==> src/rtl/serial_subtractor_pkg.sv <==
// serial_subtractor_pkg
// Shared definitions for the bit-serial subtractor: FSM state encodings and
// the state enum used by the top-level controller.
package serial_subtractor_pkg;

  localparam logic [1:0] ST_IDLE = 2'd0;
  localparam logic [1:0] ST_BUSY = 2'd1;
  localparam logic [1:0] ST_DONE = 2'd2;

  typedef enum logic [1:0] {
    IDLE = ST_IDLE,
    BUSY = ST_BUSY,
    DONE = ST_DONE
  } state_e;

endpackage : serial_subtractor_pkg

==> src/rtl/serial_subtractor_full_subtractor.sv <==
// full_subtractor
// One-bit combinational full-subtractor cell: diff = x - y - bin.
// Ports:
//   x    in   minuend bit
//   y    in   subtrahend bit
//   bin  in   borrow in
//   diff out  difference bit
//   bout out  borrow out (1 when x < y + bin)
module full_subtractor (
  input  logic x,
  input  logic y,
  input  logic bin,
  output logic diff,
  output logic bout
);

  assign diff = x ^ y ^ bin;
  // Borrow when x=0,y=1, or when x==y and a borrow is already pending.
  assign bout = (~x & y) | (~(x ^ y) & bin);

endmodule : full_subtractor

==> src/rtl/serial_subtractor.sv <==
// serial_subtractor
// Bit-serial subtractor computing {bo, d} = a - b - bi over W cycles, LSB
// first, with one shared full_subtractor cell. Operands arrive on a
// valid/ready handshake; the result is presented on a valid/ready handshake
// and held until consumed. No overlap between consuming a result and
// accepting the next operand.
// Optional: define SERIAL_SUBTRACTOR_OVF_EN to add the signed-overflow
// output ovf.
// Ports:
//   clk, rst_n          clock, synchronous active-low reset
//   in_valid/in_ready   operand handshake (a, b, bi)
//   out_valid/out_ready result handshake (d, bo[, ovf])
module serial_subtractor
  import serial_subtractor_pkg::*;
#(
  parameter int W = 4
) (
  input  logic         clk,
  input  logic         rst_n,
  input  logic         in_valid,
  output logic         in_ready,
  input  logic [W-1:0] a,
  input  logic [W-1:0] b,
  input  logic         bi,
  output logic         out_valid,
  input  logic         out_ready,
  output logic [W-1:0] d,
  output logic         bo
`ifdef SERIAL_SUBTRACTOR_OVF_EN
  ,
  output logic         ovf
`endif
);

  localparam int CW = $clog2(W + 1);
  localparam logic [CW-1:0] LAST = CW'(W - 1);

  state_e         state_q, state_d;
  logic [W-1:0]   a_q, a_d;
  logic [W-1:0]   b_q, b_d;
  logic [W-1:0]   res_q, res_d;   // working result, shifted in from the MSB
  logic [W-1:0]   d_q, d_d;       // presented result, updated once per op
  logic           br_q, br_d;
  logic           bo_q, bo_d;
  logic [CW-1:0]  cnt_q, cnt_d;
`ifdef SERIAL_SUBTRACTOR_OVF_EN
  logic           ovf_q, ovf_d;
`endif

  logic           fs_diff;
  logic           fs_bout;
  logic [W-1:0]   diff_vec;
  logic [W-1:0]   res_shift;

  full_subtractor u_fs (
    .x    (a_q[0]),
    .y    (b_q[0]),
    .bin  (br_q),
    .diff (fs_diff),
    .bout (fs_bout)
  );

  // Shift the new bit in at the MSB; written with shifts so W = 1 needs no
  // special case.
  assign diff_vec  = W'(fs_diff);
  assign res_shift = (res_q >> 1) | (diff_vec << (W - 1));

  // NOTE: every signal assigned here gets a default first so no path leaves
  // it unassigned, which would otherwise infer a latch.
  always_comb begin
    state_d = state_q;
    a_d     = a_q;
    b_d     = b_q;
    res_d   = res_q;
    d_d     = d_q;
    br_d    = br_q;
    bo_d    = bo_q;
    cnt_d   = cnt_q;
`ifdef SERIAL_SUBTRACTOR_OVF_EN
    ovf_d   = ovf_q;
`endif
    case (state_q)
      IDLE: begin
        if (in_valid) begin
          a_d     = a;
          b_d     = b;
          br_d    = bi;
          cnt_d   = '0;
          state_d = BUSY;
        end
      end
      BUSY: begin
        a_d   = a_q >> 1;
        b_d   = b_q >> 1;
        res_d = res_shift;
        br_d  = fs_bout;
        cnt_d = cnt_q + CW'(1);
        if (cnt_q == LAST) begin
          // The result registers only change here, so d/bo stay put
          // through IDLE and BUSY.
          d_d     = res_shift;
          bo_d    = fs_bout;
`ifdef SERIAL_SUBTRACTOR_OVF_EN
          // On the last bit the operand LSBs are the original MSBs.
          ovf_d   = (a_q[0] ^ b_q[0]) & (a_q[0] ^ fs_diff);
`endif
          state_d = DONE;
        end
      end
      DONE: begin
        if (out_ready) state_d = IDLE;
      end
      default: state_d = IDLE;
    endcase
  end

  // NOTE: the whole datapath is cleared on reset (not just the FSM) so the
  // outputs have defined values before the first operation.
  always_ff @(posedge clk) begin
    if (!rst_n) begin
      state_q <= IDLE;
      a_q     <= '0;
      b_q     <= '0;
      res_q   <= '0;
      d_q     <= '0;
      br_q    <= 1'b0;
      bo_q    <= 1'b0;
      cnt_q   <= '0;
`ifdef SERIAL_SUBTRACTOR_OVF_EN
      ovf_q   <= 1'b0;
`endif
    end else begin
      // NOTE: non-blocking assignments so every register samples the
      // pre-edge values regardless of statement order.
      state_q <= state_d;
      a_q     <= a_d;
      b_q     <= b_d;
      res_q   <= res_d;
      d_q     <= d_d;
      br_q    <= br_d;
      bo_q    <= bo_d;
      cnt_q   <= cnt_d;
`ifdef SERIAL_SUBTRACTOR_OVF_EN
      ovf_q   <= ovf_d;
`endif
    end
  end

  assign in_ready  = (state_q == IDLE);
  assign out_valid = (state_q == DONE);
  assign d         = d_q;
  assign bo        = bo_q;
`ifdef SERIAL_SUBTRACTOR_OVF_EN
  assign ovf       = ovf_q;
`endif

endmodule : serial_subtractor

==> config.mk <==
export PLATFORM = ihp-sg13g2
export DESIGN_NAME = serial_subtractor
export DESIGN_NICKNAME = d
export VERILOG_FILES = /design/src/rtl/serial_subtractor_pkg.sv /design/src/rtl/serial_subtractor_full_subtractor.sv /design/src/rtl/serial_subtractor.sv
export SDC_FILE = /design/constraint.sdc
export NUM_CORES = 1
export LEC_CHECK = 0
export ABC_AREA = 0
export BUFFER_PORTS_ARGS = -buffer_cell sg13g2_buf_2
export CELL_PAD_IN_SITES_DETAIL_PLACEMENT = 0
export CELL_PAD_IN_SITES_GLOBAL_PLACEMENT = 1
export CORE_MARGIN = 20
export CORE_UTILIZATION = 45
export DETAILED_ROUTE_END_ITERATION = 16
export GPL_TIMING_DRIVEN = 0
export PLACE_DENSITY = 0.78
export SYNTH_ARGS = -nofsm -noshare
export SYNTH_HDL_FRONTEND = slang
export SYNTH_SLANG_ARGS = --single-unit
export TNS_END_PERCENT = 5
==> constraint.sdc <==
create_clock -name clk -period 1.4 [get_ports clk]
set_clock_uncertainty 0.2 [all_clocks]
set_input_delay 0.14 -clock clk [delete_from_list [all_inputs] [get_ports clk]]
set_output_delay 0.14 -clock clk [all_outputs]
set_load 0.03 [all_outputs]
=== Word level (Yosys, flattened, before mapping) ===
Index checks and enable logic that the tools add are counted.
W data, S select, Z words.

* Output and inout port bits: 7
* Input bits: 13
* Register bits after elaboration: 23
* Word-level logic and storage cells: 40

* Equality and inequality tests: 6
* Bitwise gates (word level): 8
* Reduce and logical (&&, ||, !) cells: 5
* Muxes and demuxes: 12
* Add/subtract/negate cells: 1

{| class="wikitable"
|+ Operator list
! operator !! count
|-
| $pmux W4 S2 || 2
|-
| $mux W4 || 2
|-
| $mux W2 || 3
|-
| $pmux W2 S3 || 1
|-
| $pmux W3 S2 || 1
|-
| $ne A2 B2 Y1 const B || 2
|-
| $or A3 B4 Y4 || 1
|-
| $reduce_and A2 Y1 || 2
|-
| $add A3 B1 Y3 const B || 1
|-
| $eq A3 B2 Y1 const B || 1
|-
| $mux W3 || 1
|-
| $reduce_and A3 Y1 || 1
|-
| $and A1 B1 Y1 || 2
|-
| $eq A2 B1 Y1 const B || 1
|-
| $eq A2 B2 Y1 const B || 1
|-
| $logic_not A2 Y1 || 1
|-
| $ne A2 B1 Y1 const B || 1
|-
| $not A1 Y1 || 2
|-
| $pmux W1 S2 || 1
|-
| $reduce_bool A2 Y1 || 1
|-
| $xor A1 B1 Y1 || 2
|-
| $mux W1 || 1
|-
| $or A1 B1 Y1 || 1
|}

=== Logic depth before layout (Yosys ltp) ===
Gate-level depths: netlist (run 1).

* Word-level depth: 5
* Mapped depth: 5
* Depth with buffers taken out: 4

=== By module ===
From an unflattened synthesis (run 1), not the netlist that was laid out.

* Cell total of the unflattened synthesis: 119
* Area, all modules: 2073.7 um^2

{| class="wikitable"
|+ By module, submodules not included
! module !! seq. area each (um^2) !! instances !! area each (um^2) !! cells each
|-
| serial_subtractor || 1077.8 || 1 || 2021.1 || 114
|-
| full_subtractor || 0.0 || 1 || 52.6 || 5
|}

=== Worst setup path after synthesis (run 1) ===
No wires, ideal clock.

* Path kind: reg2reg
* From: register state_q[1]
* To: register d_q[2], in the netlist d[2]
* Buffers on the path: 0
* Data arrival time: 845 ps
* Clock period less this slack: 1162 ps
* Library setup time: 117 ps
* Required time: 1083 ps
* Path slack: 238 ps
* Cell stages (with the launch flop): 5
* Cell sequence: dfrbpq_1 nand2b_2 nor3_2 mux2_1 and2_1

* Longest elaborated chain between the ends: 2

{| class="wikitable"
|+ Ends and longest elaborated chain
! what !! RTL line !! RTL
|-
| start, declared || serial_subtractor.sv:38 || <nowiki>state_e state_q, state_d;</nowiki>
|-
| start signal, assigned || serial_subtractor.sv:135 || <nowiki>state_q <= state_d;</nowiki>
|-
| $eq A2 B1 Y1 || serial_subtractor.sv:82 || <nowiki>case (state_q)</nowiki>
|-
| $reduce_and A2 Y1 (no source line) || - ||
|-
| end signal, assigned || serial_subtractor.sv:125 || <nowiki>d_q <= '0;</nowiki>
|-
| end signal, assigned || serial_subtractor.sv:139 || <nowiki>d_q <= d_d;</nowiki>
|-
| end, declared || serial_subtractor.sv:42 || <nowiki>logic [W-1:0] d_q, d_d;</nowiki>
|}

No other way between the ends.
A chain may end at the register's enable or synchronous reset.

=== Worst setup path in the final report (run 1) ===
* From: register state_q[1]
* To: register a_q[0]

* Longest elaborated chain between the ends: 3
* Elaborated cells on any way between the ends: 6
* Classes of those cells: 2 x eq/ne; 1 x mux; 3 x reduce/logical

{| class="wikitable"
|+ Ends and longest elaborated chain
! what !! RTL line !! RTL
|-
| $eq A2 B1 Y1 or $logic_not A2 Y1 (tied branches) || serial_subtractor.sv:82 ||
|-
| $reduce_bool A2 Y1 (no source line) or $ne A2 B2 Y1 (tied branches) || - ||
|-
| $reduce_and A2 Y1 (no source line) || - ||
|-
| end signal, assigned || serial_subtractor.sv:122 || <nowiki>a_q <= '0;</nowiki>
|-
| end signal, assigned || serial_subtractor.sv:136 || <nowiki>a_q <= a_d;</nowiki>
|-
| end, declared || serial_subtractor.sv:39 || <nowiki>logic [W-1:0] a_q, a_d;</nowiki>
|}

Several ways; a longest one is shown, not always the timed one.

==> results by stage, run 1 <==
Routing:
- The number of design-rule violations left by the first detailed-router iteration is 20.
- The total routed wirelength is 3270 um.
- The number of vias in the routed layout is 811.
- The wire length the detailed router placed on Metal2 is 1850 um.
- The detailed-route wire length per cell is 20.4 um.
- The Metal3 wire length is 1390 um.
- The detail route stage leaves a number of antenna-violating nets equal to 0.
- The DRC violation count after routing is 0.
- The number of iterations in the first detailed-routing pass is 4.
- In the routed layout, each cell is associated on average with a via count of 5.07.
- The wire length on Metal4 is 32 um.

Power:
- The share of total power dissipated in sequential elements is 72.5%.
- The worst ir drop on vdd is 0.00902 V.
- The overall power after layout is 1.22 mW.
- The clock network fraction of total power is 17.3%.
- The switching part of the total is 16.3%.
- The cell internal power dissipation is 1.02 mW.
- In this run, the combinational gates consume 10.2% of the power.
- The net load switching power is 0.200 mW.
- The cell leakage power is 105 nW.
- In this run the power density over the cells is 481 nW/um2.

Critical path:
- For the worst setup path, the data required time is 1.29 ns.
- The register-to-register path setup slack is 0.12 ns.
- The critical-path maximum fanout is 8.
- Tracing the worst setup path back leads to its startpoint at state_q[1].
- The type of the setup path with the least slack is reg -> reg.
- The slowest stage of the critical path belongs to the cell dfrbpq_2.
- The cell count of the worst reg-to-reg path is 6.
- The endpoint kind of the worst setup timing path is a flip-flop.
- For the worst setup path, the data arrival time is 1.18 ns.
- The worst register-to-register path begins at state_q[1].
- The stage delay of the slowest cell on the critical path is 0.25 ns.
- The last element of the critical path is a_q[0].
- Walking the worst path, the cells encountered are nand2b_2, buf_4, buf_4, mux2_1, mux2_1, and2_1.
- The endpoint of the worst register-to-register path is a_q[0].
- STA classifies the critical path startpoint as a flip-flop.

Floorplan:
- In this run the standard cell core region covers 4010 um2.
- The top-level port count is 20.
- The die boundary width is 107 um.
- The floorplan step defined a die boundary enclosing 11400 um2.
- After floorplanning, the core was divided into 16 placement rows.
- The die extent in y is 107 um.
- The number of well taps is 0.
- The starting density of the core is 50.0%.

Synthesis:
- After synthesis, the mean cell area works out to 19.6 um2.
- The share of the yosys chip area belonging to registers is 53.8%.
- By area the synthesized netlist is led by dfrbpq_1, mux2_1, and2_1, nor2b_1, nor2_1.
- The flop and latch count out of synthesis is 22.
- The largest total area in the synthesized netlist belongs to dfrbpq_1.
- The warning count from the yosys run is 1.
- Summed over its instances, the top area cell type makes up 53.8% of the synthesized netlist area.
- The synthesized netlist contains 20 unique library cells.
- The area of the mapped netlist is 2000 um2.
- Synthesis produced 102 cells.

Global routing:
- Entering global routing, the biggest net connects 9 pins.
- The via count of the first global-routing pass is 851.
- For this run the aggregate overflow at the end of global routing stands at 0.
- Across every metal layer, demand over resource in global routing totals 4.45%.
- The global-route wire length before repair is 5340 um.
- The initial antenna violation count is 0.

Place:
- The number of buffer cells added on primary ports is 19.
- The final weighted congestion in routability-driven placement is 0.495.
- The post-DP HPWL is 2420 um.

STA:
- The final critical delay including setup and external delays is 1.28 ns.
- The number of hold violations in the final report is 0.
- The actual transition at the worst max-transition pin is 0.218 ns.
- The count of final max-slew check failures is 0.
- Timing would allow up to 779 MHz.
- Setup total negative slack on the finished layout was measured at 0 ns.
- Setup repair after global routing left no endpoint under its margin.
- The number of max-fanout violations in the final report is 0.
- The share of the clock period used by the worst path after layout is 91.7%.
- Setup violations remaining at the end of the flow were counted as 0.
- The worst slew margin relative to its limit is 91.3%.

Status:
- The flow ran to the end, and the final reports show no timing, DRC or antenna violations.

Finish:
- The fraction of layout cells with a size suffix above 1 is 19.4%.
- The total area of sequential cells is 1080 um2.
- The number of diodes is 0.
- The post-layout net count is 173.
- Cells fill 63.5% of the core in the end.
- After filler insertion, the fill cell instance count of the layout stands at 209.
- The multi-input combinational cells in the finished layout cover a total of 871 um2.
- The area growth from synthesis to layout is 27.0%.

Clock network:
- The source-to-sink clock delay at the later pin of the worst-skew pair is 0.20 ns.
- The cell sitting at the root of the clock tree is a buf_2.
- The post-CTS clock slew at the launch and capture registers of the worst setup and hold paths is 0.07 ns.
- No sink is reached through more buffers than the 2 on the longest clock path.
- TritonCTS built the clock tree.
- The clock buffer count from CTS is 5.
- The H-tree depth reported by CTS is 2.
- The number of clock sinks is 22.

Min path:
- In this run the worst hold path is classified as in -> reg.

Run:
- The number of maximum-capacitance violations is 0.
==> cell type report <==
cell class | count | share of cell area, %
multi-input combinational | 73 | 34.2
inverter | 2 | 0.428
tie | 22 | 6.28
sequential | 22 | 42.4
clock inverter | 2 | 0.428
timing repair buffer | 30 | 13.0
clock buffer | 5 | 1.78
buffer | 4 | 1.43
==> power by group through the flow <==
stage / clock network, mW / registers [mW] / logic (mW)
6_report: 0.212 / 0.887 / 0.124
5_1_grt: 0.243 / 0.887 / 0.139
3_3_place_gp: 0 / 0.903 / 0.108
4_1_cts: 0.220 / 0.886 / 0.123
3_5_place_dp: 0 / 0.903 / 0.111
2_1_floorplan: 0 / 0.899 / 0.0842
==> flip-flops by register name, summed over array words and instances (netlist names) <==
register,flops
br_q,1
cnt_q,3
bo,1
state_q,2
b_q,4
d,4
res_q,3
a_q,4
==> cell usage after synthesis <==
library cell,count
inv_1,2
dfrbpq_1,22
buf_1,3
tiehi,1
o21ai_1,4
mux2_1,21
a21oi_1,4
a22oi_1,4
buf_4,1
nand2_1,2
nand3_1,1
or2_1,2
nor3_2,1
nor2_1,6
nor2b_1,9
and2_1,13
xnor2_1,2
nand2b_1,2
nor2_2,1
nand2b_2,1
==> kinds of logic after synthesis <==
logic type,Yosys count,share of synthesized area [%]
flops,22,53.8
buf+inv,6,2.36
other cells,1,0.362
xor+xnor,2,1.45
simple gates,38,17.2
compound gates,12,5.79
mux,21,19.0
==> layer usage <==
| metal | global-route usage (%) | vias to the layer above | part of all wire [%] |
|---|---|---|---|
| Metal4 | 0 | 0 | 0.98 |
| Metal3 | 6.69 | 6 | 42 |
| Metal2 | 11.8 | 352 | 57 |
| Metal1 | - | 453 | - |
| Metal5 | 0 | - | 0 |
==> stage by stage <==
stage | instance area (um2) | hold WS [ns] | cells | worst slack, ns
after floorplan | 2160 | 0.0271 | 123 | 0.238
after global placement | 2330 | 0.0823 | 142 | 0.0824
after detailed placement | 2350 | 0.0862 | 145 | -0.0474
after CTS | 2510 | 0.0859 | 158 | 0.0145
after global routing | 2540 | 0.0944 | 160 | 0.0414
final | 2540 | 0.0975 | 160 | 0.116
==> critical path: cells and delay by family (launching register included) <==
kind | cells | cell delay [ns]
multiplexers | 2 | 0.28
flip-flops | 1 | 0.25
AND/OR/NAND/NOR | 2 | 0.21
buffers and inverters | 2 | 0.24
==> worst min-delay path by stage <==
stage / start / endpoint / slack [ns] / cells after the start
global route: b[2] / b_q[2] / 0.09 / 4
CTS: b[1] / b_q[1] / 0.09 / 4
finish: a[2] / a_q[2] / 0.1 / 4
detailed placement: d[3] / d[3] / 0.09 / 2
global placement: d[3] / d[3] / 0.08 / 2
floorplan: rst_n / br_q / 0.03 / 2
==> layout by cell type, fill, tap and decap left out <==
| master | instances |
|---|---|
| a22oi_1 | 4 |
| nor3_2 | 1 |
| buf_4 | 2 |
| mux2_1 | 21 |
| nand2_1 | 2 |
| nand3_1 | 1 |
| xnor2_1 | 2 |
| nand2b_2 | 1 |
| inv_1 | 4 |
| nand2b_1 | 2 |
| dfrbpq_1 | 21 |
| buf_8 | 1 |
| dlygate4sd3_1 | 6 |
| o21ai_1 | 4 |
| a21oi_1 | 4 |
| or2_1 | 2 |
| nor2_2 | 1 |
| nor2_1 | 6 |
| and2_1 | 13 |
| tiehi | 22 |
| buf_1 | 6 |
| dfrbpq_2 | 1 |
| buf_2 | 24 |
| nor2b_1 | 9 |
==> repair_timing <==
action / in CTS / in global routing
hold buffers: 6 / 0
endpoints found under the hold margin: 5 / 0
endpoints found under the setup margin: 4 / 8
resized for setup: 1 / 2
setup buffers: 0 / 2
pin swaps: 0 / 1
No activity file was read; power rests on OpenSTA's default activity.
==> run 2: changes to the inputs <==
- ABC_AREA: 0 -> 1
- CORE_UTILIZATION: 45 -> 43
- clock period: 1.4 -> 1.3 ns (I/O delays scaled with it)
==> run 2 against run 1 <==
Effect of this change: cell area rose by 3.1%; final cell count grew 24%; first-iteration DRC count grew to 2.5 times the previous value; total power rose by 11%; clock power grew 7%; die area increased by 3.5%; register-to-register slack lost 0.02 ns; worst hold slack worse by 0.032 ns; synthesized area up 1.0%.
==> results by stage, run 2 <==
Global routing:
- Entering global routing, the biggest net connects 9 pins.
- The remaining global-route overflow is 0.
- The initial antenna violation count was 0.
- The via count of the first global-routing pass is 1015.
- The global-route wire length before repair is 6000 um.
- For this run, the total global-route usage over all layers was measured as 4.55%.

Finish:
- The library cell used most frequently in the layout, excluding fill and tap cells, is buf_2.
- The finished cells cover 2620 um2.
- The count of cells in the finished layout, fillers not included, comes to 198.
- The number of diodes is 0.
- In the layout the commonest cells are buf_2, nand2_1, dfrbpq_1, tiehi, nor2_1.
- The area growth from synthesis to layout is 29.7%.
- The fraction of layout cells with a size suffix above 1 is 17.2%.
- The post-layout net count is 211.

Synthesis:
- The largest total area in the synthesized netlist belongs to dfrbpq_1.
- Counting flops and latches in the post-synthesis netlist gives 22.
- In the synthesized netlist, the cells that appear most often are nand2_1, dfrbpq_1, nor2_1.
- Synthesis produced a netlist whose cell count is 135.
- For this run, the number of Yosys warnings is 1.
- The count of unique library cells instantiated by Yosys is 19.
- Ranked by total cell area, the synthesized netlist is headed by dfrbpq_1, nand2_1, nor2_1, a21oi_1, nor2b_1.
- The area of the mapped netlist is 2020 um2.
- Among all cell types in the netlist, the one instantiated most often is nand2_1.
- The synthesized design devotes to its leading area cell type 53.3% of total area.
- The share of the yosys chip area belonging to registers is 53.3%.
- The most frequently used flop master after synthesis is dfrbpq_1.
- The synthesized area divided by synthesized cell count is 15.0 um2.

Routing:
- The remaining number of nets flagged by the antenna check after routing is 0.
- The number of iterations in the first detailed-routing pass is 4.
- Across all layers, the routed design uses 953 vias.
- Dividing the detail-routed wire length by the instance count gives 18.0 um.
- The via-per-instance ratio is 4.81.
- After detailed routing, the number of remaining DRC violations is 0.
- In this run, the number of DRC markers left after iteration 0 of detailed routing was 50.
- For this block, the routed nets add up to 3570 um of wire.

Place:
- The post-DP HPWL is 2760 um.
- The count of buffers added on input and output ports is 19.
- The number of placed cells counting well taps is 180.
- The instance area after placement is 2380 um2.
- At the end of routability-driven placement, the weighted congestion stood at 0.500.

Power:
- Combinational cells account for 11.6% of the total power.
- Overall power consumption after layout is estimated at 1.35 mW.
- The clock network fraction of total power is 16.8%.
- The worst-case IR drop observed on VDD is 0.00292 V.
- For this design the ratio of total power to cell area is 516 nW/um2.
- Of the total power, the share spent switching nets is 17.9%.
- Registers are responsible for 71.6% of the overall power.
- Summed over all cells, the static leakage comes to 121 nW.
- The cell internal power dissipation is 1.11 mW.
- Summed over all nets, the switching power comes to 0.242 mW.

STA:
- The actual transition at the worst max-transition pin is 0.330 ns.
- The worst slew margin relative to its limit is 86.8%.
- The setup total negative slack is 0 ns.
- The number of hold violations in the final report was 0.
- The smallest clock period supported by the final layout is computed as 1.20 ns.
- Setup violations remaining at the end of the flow were counted as 0.
- The count of final max-slew check failures is 0.
- The share of the clock period used by the worst path after layout is 92.5%.
- The highest clock rate is 831 MHz.
- The number of max-fanout violations in the final report is 0.
- Setup repair after global routing left no endpoint under its margin.

Floorplan:
- Pin placement for this block handled 20 I/O pins.
- The starting density of the core is 46.2%.
- The number of well taps is 0.
- The die covers 11800 um2.
- The initialized floorplan defines 17 standard-cell rows.
- The die boundary width is 109 um.
- The total area inside the core boundary comes to 4380 um2.
- The die extent in y is 109 um.

Critical path:
- The signal on the critical path passes through inv_4, nor2_2, buf_8, buf_2, nand2_1, nand3_1, nor2b_1.
- Among cell families on the critical path, the largest total delay comes from simple AND/OR/NAND/NOR gates.
- The endpoint kind of the worst setup timing path is a flip-flop.
- The stage delay of the slowest cell on the critical path is 0.25 ns.
- The number of buffer and inverter instances along the worst setup path is 3.
- The critical-path maximum fanout is 8.
- STA classifies the critical path startpoint as a flip-flop.
- The largest individual stage delay along the critical path comes from the cell dfrbpq_1.
- The type of the setup path with the least slack is reg -> reg.
- The register-to-register path setup slack is 0.1 ns.
- The signal arrival time at the worst endpoint is 1.09 ns.
- At the worst endpoint, the required time is 1.18 ns.

Clock network:
- The source-to-sink clock delay at the later pin of the worst-skew pair is 0.20 ns.
- The number of buffers on the longest clock path is 2.
- The H-tree was split into 2 levels.
- The root cell of the clock tree is buf_2.
- The TritonCTS clock tree is done.
- The tree built by TritonCTS fans out to 22 sinks.
- Buffers added to address setup during post-CTS repair amount to 0.
- The clock buffer count from CTS is 5.
- After clock tree synthesis, the clock-pin slew on the worst setup and hold paths is 0.07 ns.

Run:
- The number of maximum-capacitance violations is 0.

Min path:
- The worst hold-check path type is in -> reg.

Status:
- The flow ran to the end, and the final reports show no timing, DRC or antenna violations.
run 2: cell count changes after synthesis, moves of 12 or more:
cell / delta
nand2_1: +24
and2_1: -13
mux2_1: -21
nor2_1: +12
run 2: cells by family (layout without fill, tap and decap cells):
family / Yosys count / in the layout / synth area share, %
AOI/OAI and AO/OA: 24 / 24 / 10.9
xor gates and xnor gates: 1 / 1 / 0.718
buffers and inverters: 15 / 57 / 6.01
DFF: 22 / 22 / 53.3
other: 1 / 22 / 0.359
and+or+nand+nor: 72 / 72 / 28.7
run 2: worst paths after layout:
kind,startpoint,to,depth (start not counted)
worst max-delay path,state_q[0],a_q[0],7
worst min-delay path,bi,br_q,5
worst max register to register,state_q[0],a_q[0],7
worst min register to register,res_q[1],res_q[1],2
run 2: worst reg2reg max path: stages (launching register included):
cell and delay (ns):
dfrbpq_1 0.25, inv_4 0.05, nor2_2 0.14, buf_8 0.12, buf_2 0.12, nand2_1 0.07, nand3_1 0.05, nor2b_1 0.09
run 2: routing by layer:
| layer | wire (um) | global-route usage [%] |
|---|---|---|
| Metal2 | 2010 | 12.0 |
| Metal3 | 1510 | 6.87 |
| Metal4 | 45 | 0 |
| Metal5 | 0 | 0 |
run 2: layout make-up:
cell class,count,area [um2]
multi-input cells,97,816
clock buffers,5,45.4
inverters,11,70.8
tie cells,22,160
plain buffers,4,50.8
fillers,249,1760
repair buffers,35,392
clock inverters,2,10.9
flip-flops and latches,22,1080
run 2: power by group through the flow:
| stage | Sequential [mW] | Clock, mW | Combinational (mW) |
|---|---|---|---|
| floorplan | 0.983 | 0 | 0.0944 |
| global placement | 0.986 | 0 | 0.127 |
| detailed placement | 0.987 | 0 | 0.135 |
| CTS | 0.969 | 0.237 | 0.153 |
| global route | 0.971 | 0.258 | 0.177 |
| finish | 0.970 | 0.227 | 0.156 |
run 2: through the flow:
step                util (%)  hold slack (ns)  worst slack (ns)
floorplan                  -           0.0171             0.320
global placement        53.6           0.0785             0.185
detailed placement      54.4           0.0863            0.0314
CTS                     59.4          0.00586           0.00672
global route            59.9           0.0703            0.0186
finish                  59.9           0.0650            0.0971
run 2: what timing repair did:
item / 4_1_cts / 5_1_grt
hold buffers: 10 / 1
endpoints found under the setup margin: 0 / 5
hold endpoints to repair: 15 / 1
resized for setup: 0 / 2
==> run 3: changes to the inputs <==
- CORE_UTILIZATION: 43 -> 40
- PLACE_DENSITY: 0.78 -> 0.73
==> run 3 against run 2 <==
Effect of this change: maximum frequency increased by 0.21%; largest power group unchanged; highest routed layer unchanged; setup slack improved by 0.0026 ns; routed wire length decreased by 0.92%.
==> results by stage, run 3 (synthesis results as in run 2) <==
Finish:
- The fraction of layout cells with a size suffix above 1 is 17.8%.
- The number of diodes is 0.
- The library cells used most frequently in the layout, excluding fill and tap cells, are nand2_1, buf_2, dfrbpq_1, tiehi, nor2_1.
- The commonest non-fill, non-tap cell in the layout is nand2_1.
- The finished cells cover 2540 um2.
- For this run, the share of the core covered by cells in the final layout is 52.8%.
- The layout filler cell count is 299.
- In the final design database the tool counted 204 nets.
- The layout overhead on the synthesized area is 25.4%.

STA:
- The final critical delay including setup and external delays is 1.20 ns.
- Final hold analysis gives a worst-case slack of 0.00362 ns.
- The worst path uses 92.3% of the clock period.
- The final setup violation count is 0.
- The setup total negative slack is 0 ns.
- The number of max-fanout violations in the final report is 0.
- The worst pin sits at a relative slew slack of 86.3%.
- At the pin with the least slew margin, the transition time is 0.344 ns.
- The highest clock rate is 833 MHz.
- The count of final max-slew check failures was 0.
- The number of hold violations in the final report is 0.
- Setup repair after global routing left no endpoint under its margin.

Clock network:
- Counting every sink on the clock net gives 22.
- TritonCTS built the clock tree.
- Clock-pin slew was measured on the worst setup and hold paths at 0.04 ns.
- The root cell of the clock tree is buf_4.
- The source-to-sink clock delay at the later pin of the worst-skew pair is 0.19 ns.
- The clock buffer count from CTS is 5.
- The number of buffers on the longest clock path is 2.
- The H-tree depth reported by CTS is 2.

Power:
- IR analysis of the VDD net gives a maximum drop of 0.00711 V.
- The power share of the combinational group is 10.2%.
- The clock network fraction of total power is 20.8%.
- Dividing total power by cell area gives a power density of 557 nW/um2.
- The cell internal power dissipation is 1.17 mW.
- The cell leakage power is 151 nW.
- The switching part of the total is 17.1%.
- The part of the power in registers is 69.0%.
- The net load switching power is 0.242 mW.
- The overall power after layout is 1.41 mW.

Floorplan:
- The total core area is 4800 um2.
- The die covers 12300 um2.
- The flow inserted 0 tap cells.
- The starting density of the core is 42.1%.
- In this run the core area contains 18 standard-cell rows.
- The die extent in y is 111 um.
- In this run the horizontal extent of the chip is 111 um.
- Pin placement for this block handled 20 I/O pins.

Critical path:
- The cell count of the worst reg-to-reg path is 7.
- The endpoint kind of the worst setup timing path is a flip-flop.
- The critical-path maximum fanout is 8.
- The critical path data required time is 1.17 ns.
- The highest-delay cell along the critical path is dfrbpq_1.
- The largest single stage delay on the critical path is 0.24 ns.
- The register-to-register path setup slack is 0.1 ns.
- Data on the critical path arrives at its endpoint at 1.07 ns.
- The endpoint of the worst register-to-register path is a_q[0].
- Walking the worst path, the cells encountered are inv_4, nor2_2, buf_8, buf_2, nand2_1, nand3_1, nor2b_1.
- Together, buffers and inverters on the worst path number 3.
- The startpoint class of the critical path is a flip-flop.
- In this run the critical register-to-register path is launched from state_q[0].
- The worst setup path is of the reg -> reg kind.
- In this design, the largest share of critical-path delay is due to simple AND/OR/NAND/NOR gates.

Place:
- The post-DP HPWL is 2850 um.
- Routability-driven placement finished with a final weighted congestion of 0.489.
- During placement, the flow inserted port buffers numbering 19.
- After detailed placement, the total cell area comes to 2380 um2.

Min path:
- In this run the most critical hold path is launched from a[2].
- The tightest min-delay check is of the in -> reg type.
- The worst hold endpoint is a_q[2].
- Along the worst hold path, the cell count comes to 4.

Routing:
- Dividing the detail-routed wire length by the instance count gives 18.5 um.
- The remaining number of nets flagged by the antenna check after routing is 0.
- The via-per-instance ratio is 4.86.
- The number of design-rule violations left by the first detailed-router iteration is 23.
- The first detailed-routing pass ran for 3 iterations.
- The total routed wirelength is 3540 um.
- Across all layers, the routed design uses 929 vias.
- For this run, design rule violations remaining after detail routing come to 0.

Run:
- Max-cap violations in this run came to 0.

Global routing:
- The remaining global-route overflow is 0.
- Entering global routing, the biggest net connects 9 pins.
- The via count of the first global-routing pass was 1010.
- The first global-routing pass estimated 5770 um of wire.
- The initial antenna violation count was 0.
- In the global route stage, overall resource usage came out at 4.30%.

Status:
- The flow ran to the end, and the final reports show no timing, DRC or antenna violations.
==> run 3: cell types whose count changed in the layout (fill, tap and decap cells not counted), sizes merged <==
cell	change
dlygate4sd3	-7
==> run 3: layout make-up <==
cell class,count,area [um2],area share [%]
sequential,22,1080,42.5
multi-input combinational,97,816,32.2
timing repair buffer,28,278,10.9
tie,22,160,6.29
clock buffer,5,72.6,2.86
inverter,11,70.8,2.79
buffer,4,50.8,2.00
clock inverter,2,10.9,0.429
==> run 3: worst max-delay path by stage <==
stage	from	endpoint	slack, ns	cells after the start
6_report	state_q[0]	a_q[0]	0.1	7
5_1_grt	state_q[0]	a_q[0]	0.02	7
4_1_cts	state_q[0]	a_q[0]	0.01	7
3_5_place_dp	state_q[0]	a_q[0]	0.03	7
3_3_place_gp	state_q[0]	b_q[2]	0.19	5
2_1_floorplan	state_q[0]	d[3]	0.32	6
==> run 3: power by group through the flow <==
stage | registers, mW | logic (mW) | clock network (mW)
after floorplan | 0.983 | 0.0944 | 0
after global placement | 0.986 | 0.128 | 0
after detailed placement | 0.987 | 0.136 | 0
after CTS | 0.976 | 0.144 | 0.307
after global routing | 0.977 | 0.164 | 0.330
final | 0.976 | 0.144 | 0.294
==> run 3: what timing repair did <==
item                                   in CTS  in global routing
setup buffers                               0                  0
gates resized for setup                     0                  2
endpoints found under the hold margin       8                  0
setup endpoints to repair                   0                  5
hold buffers                                4                  0
==> run 3: stage by stage <==
step                setup slack, ns  cells
floorplan                     0.320    156
global placement              0.192    175
detailed placement           0.0342    180
CTS                          0.0126    191
global route                 0.0225    191
finish                       0.0996    191
==> run 3: tightest hold or removal path, stage by stage <==
cell and delay [ns]:
buf_2 0.06, nand2_1 0.03, nand3_1 0.07, nor2b_1 0.07
==> run 3: layer usage <==
metal   track usage, %  wire, um  part of all wire (%)  vias up
Metal5               0         0                     0        -
Metal3            6.25      1420                    40        2
Metal1               -         -                     -      544
Metal4               0         6                  0.17        0
Metal2            11.7      2110                    60      383
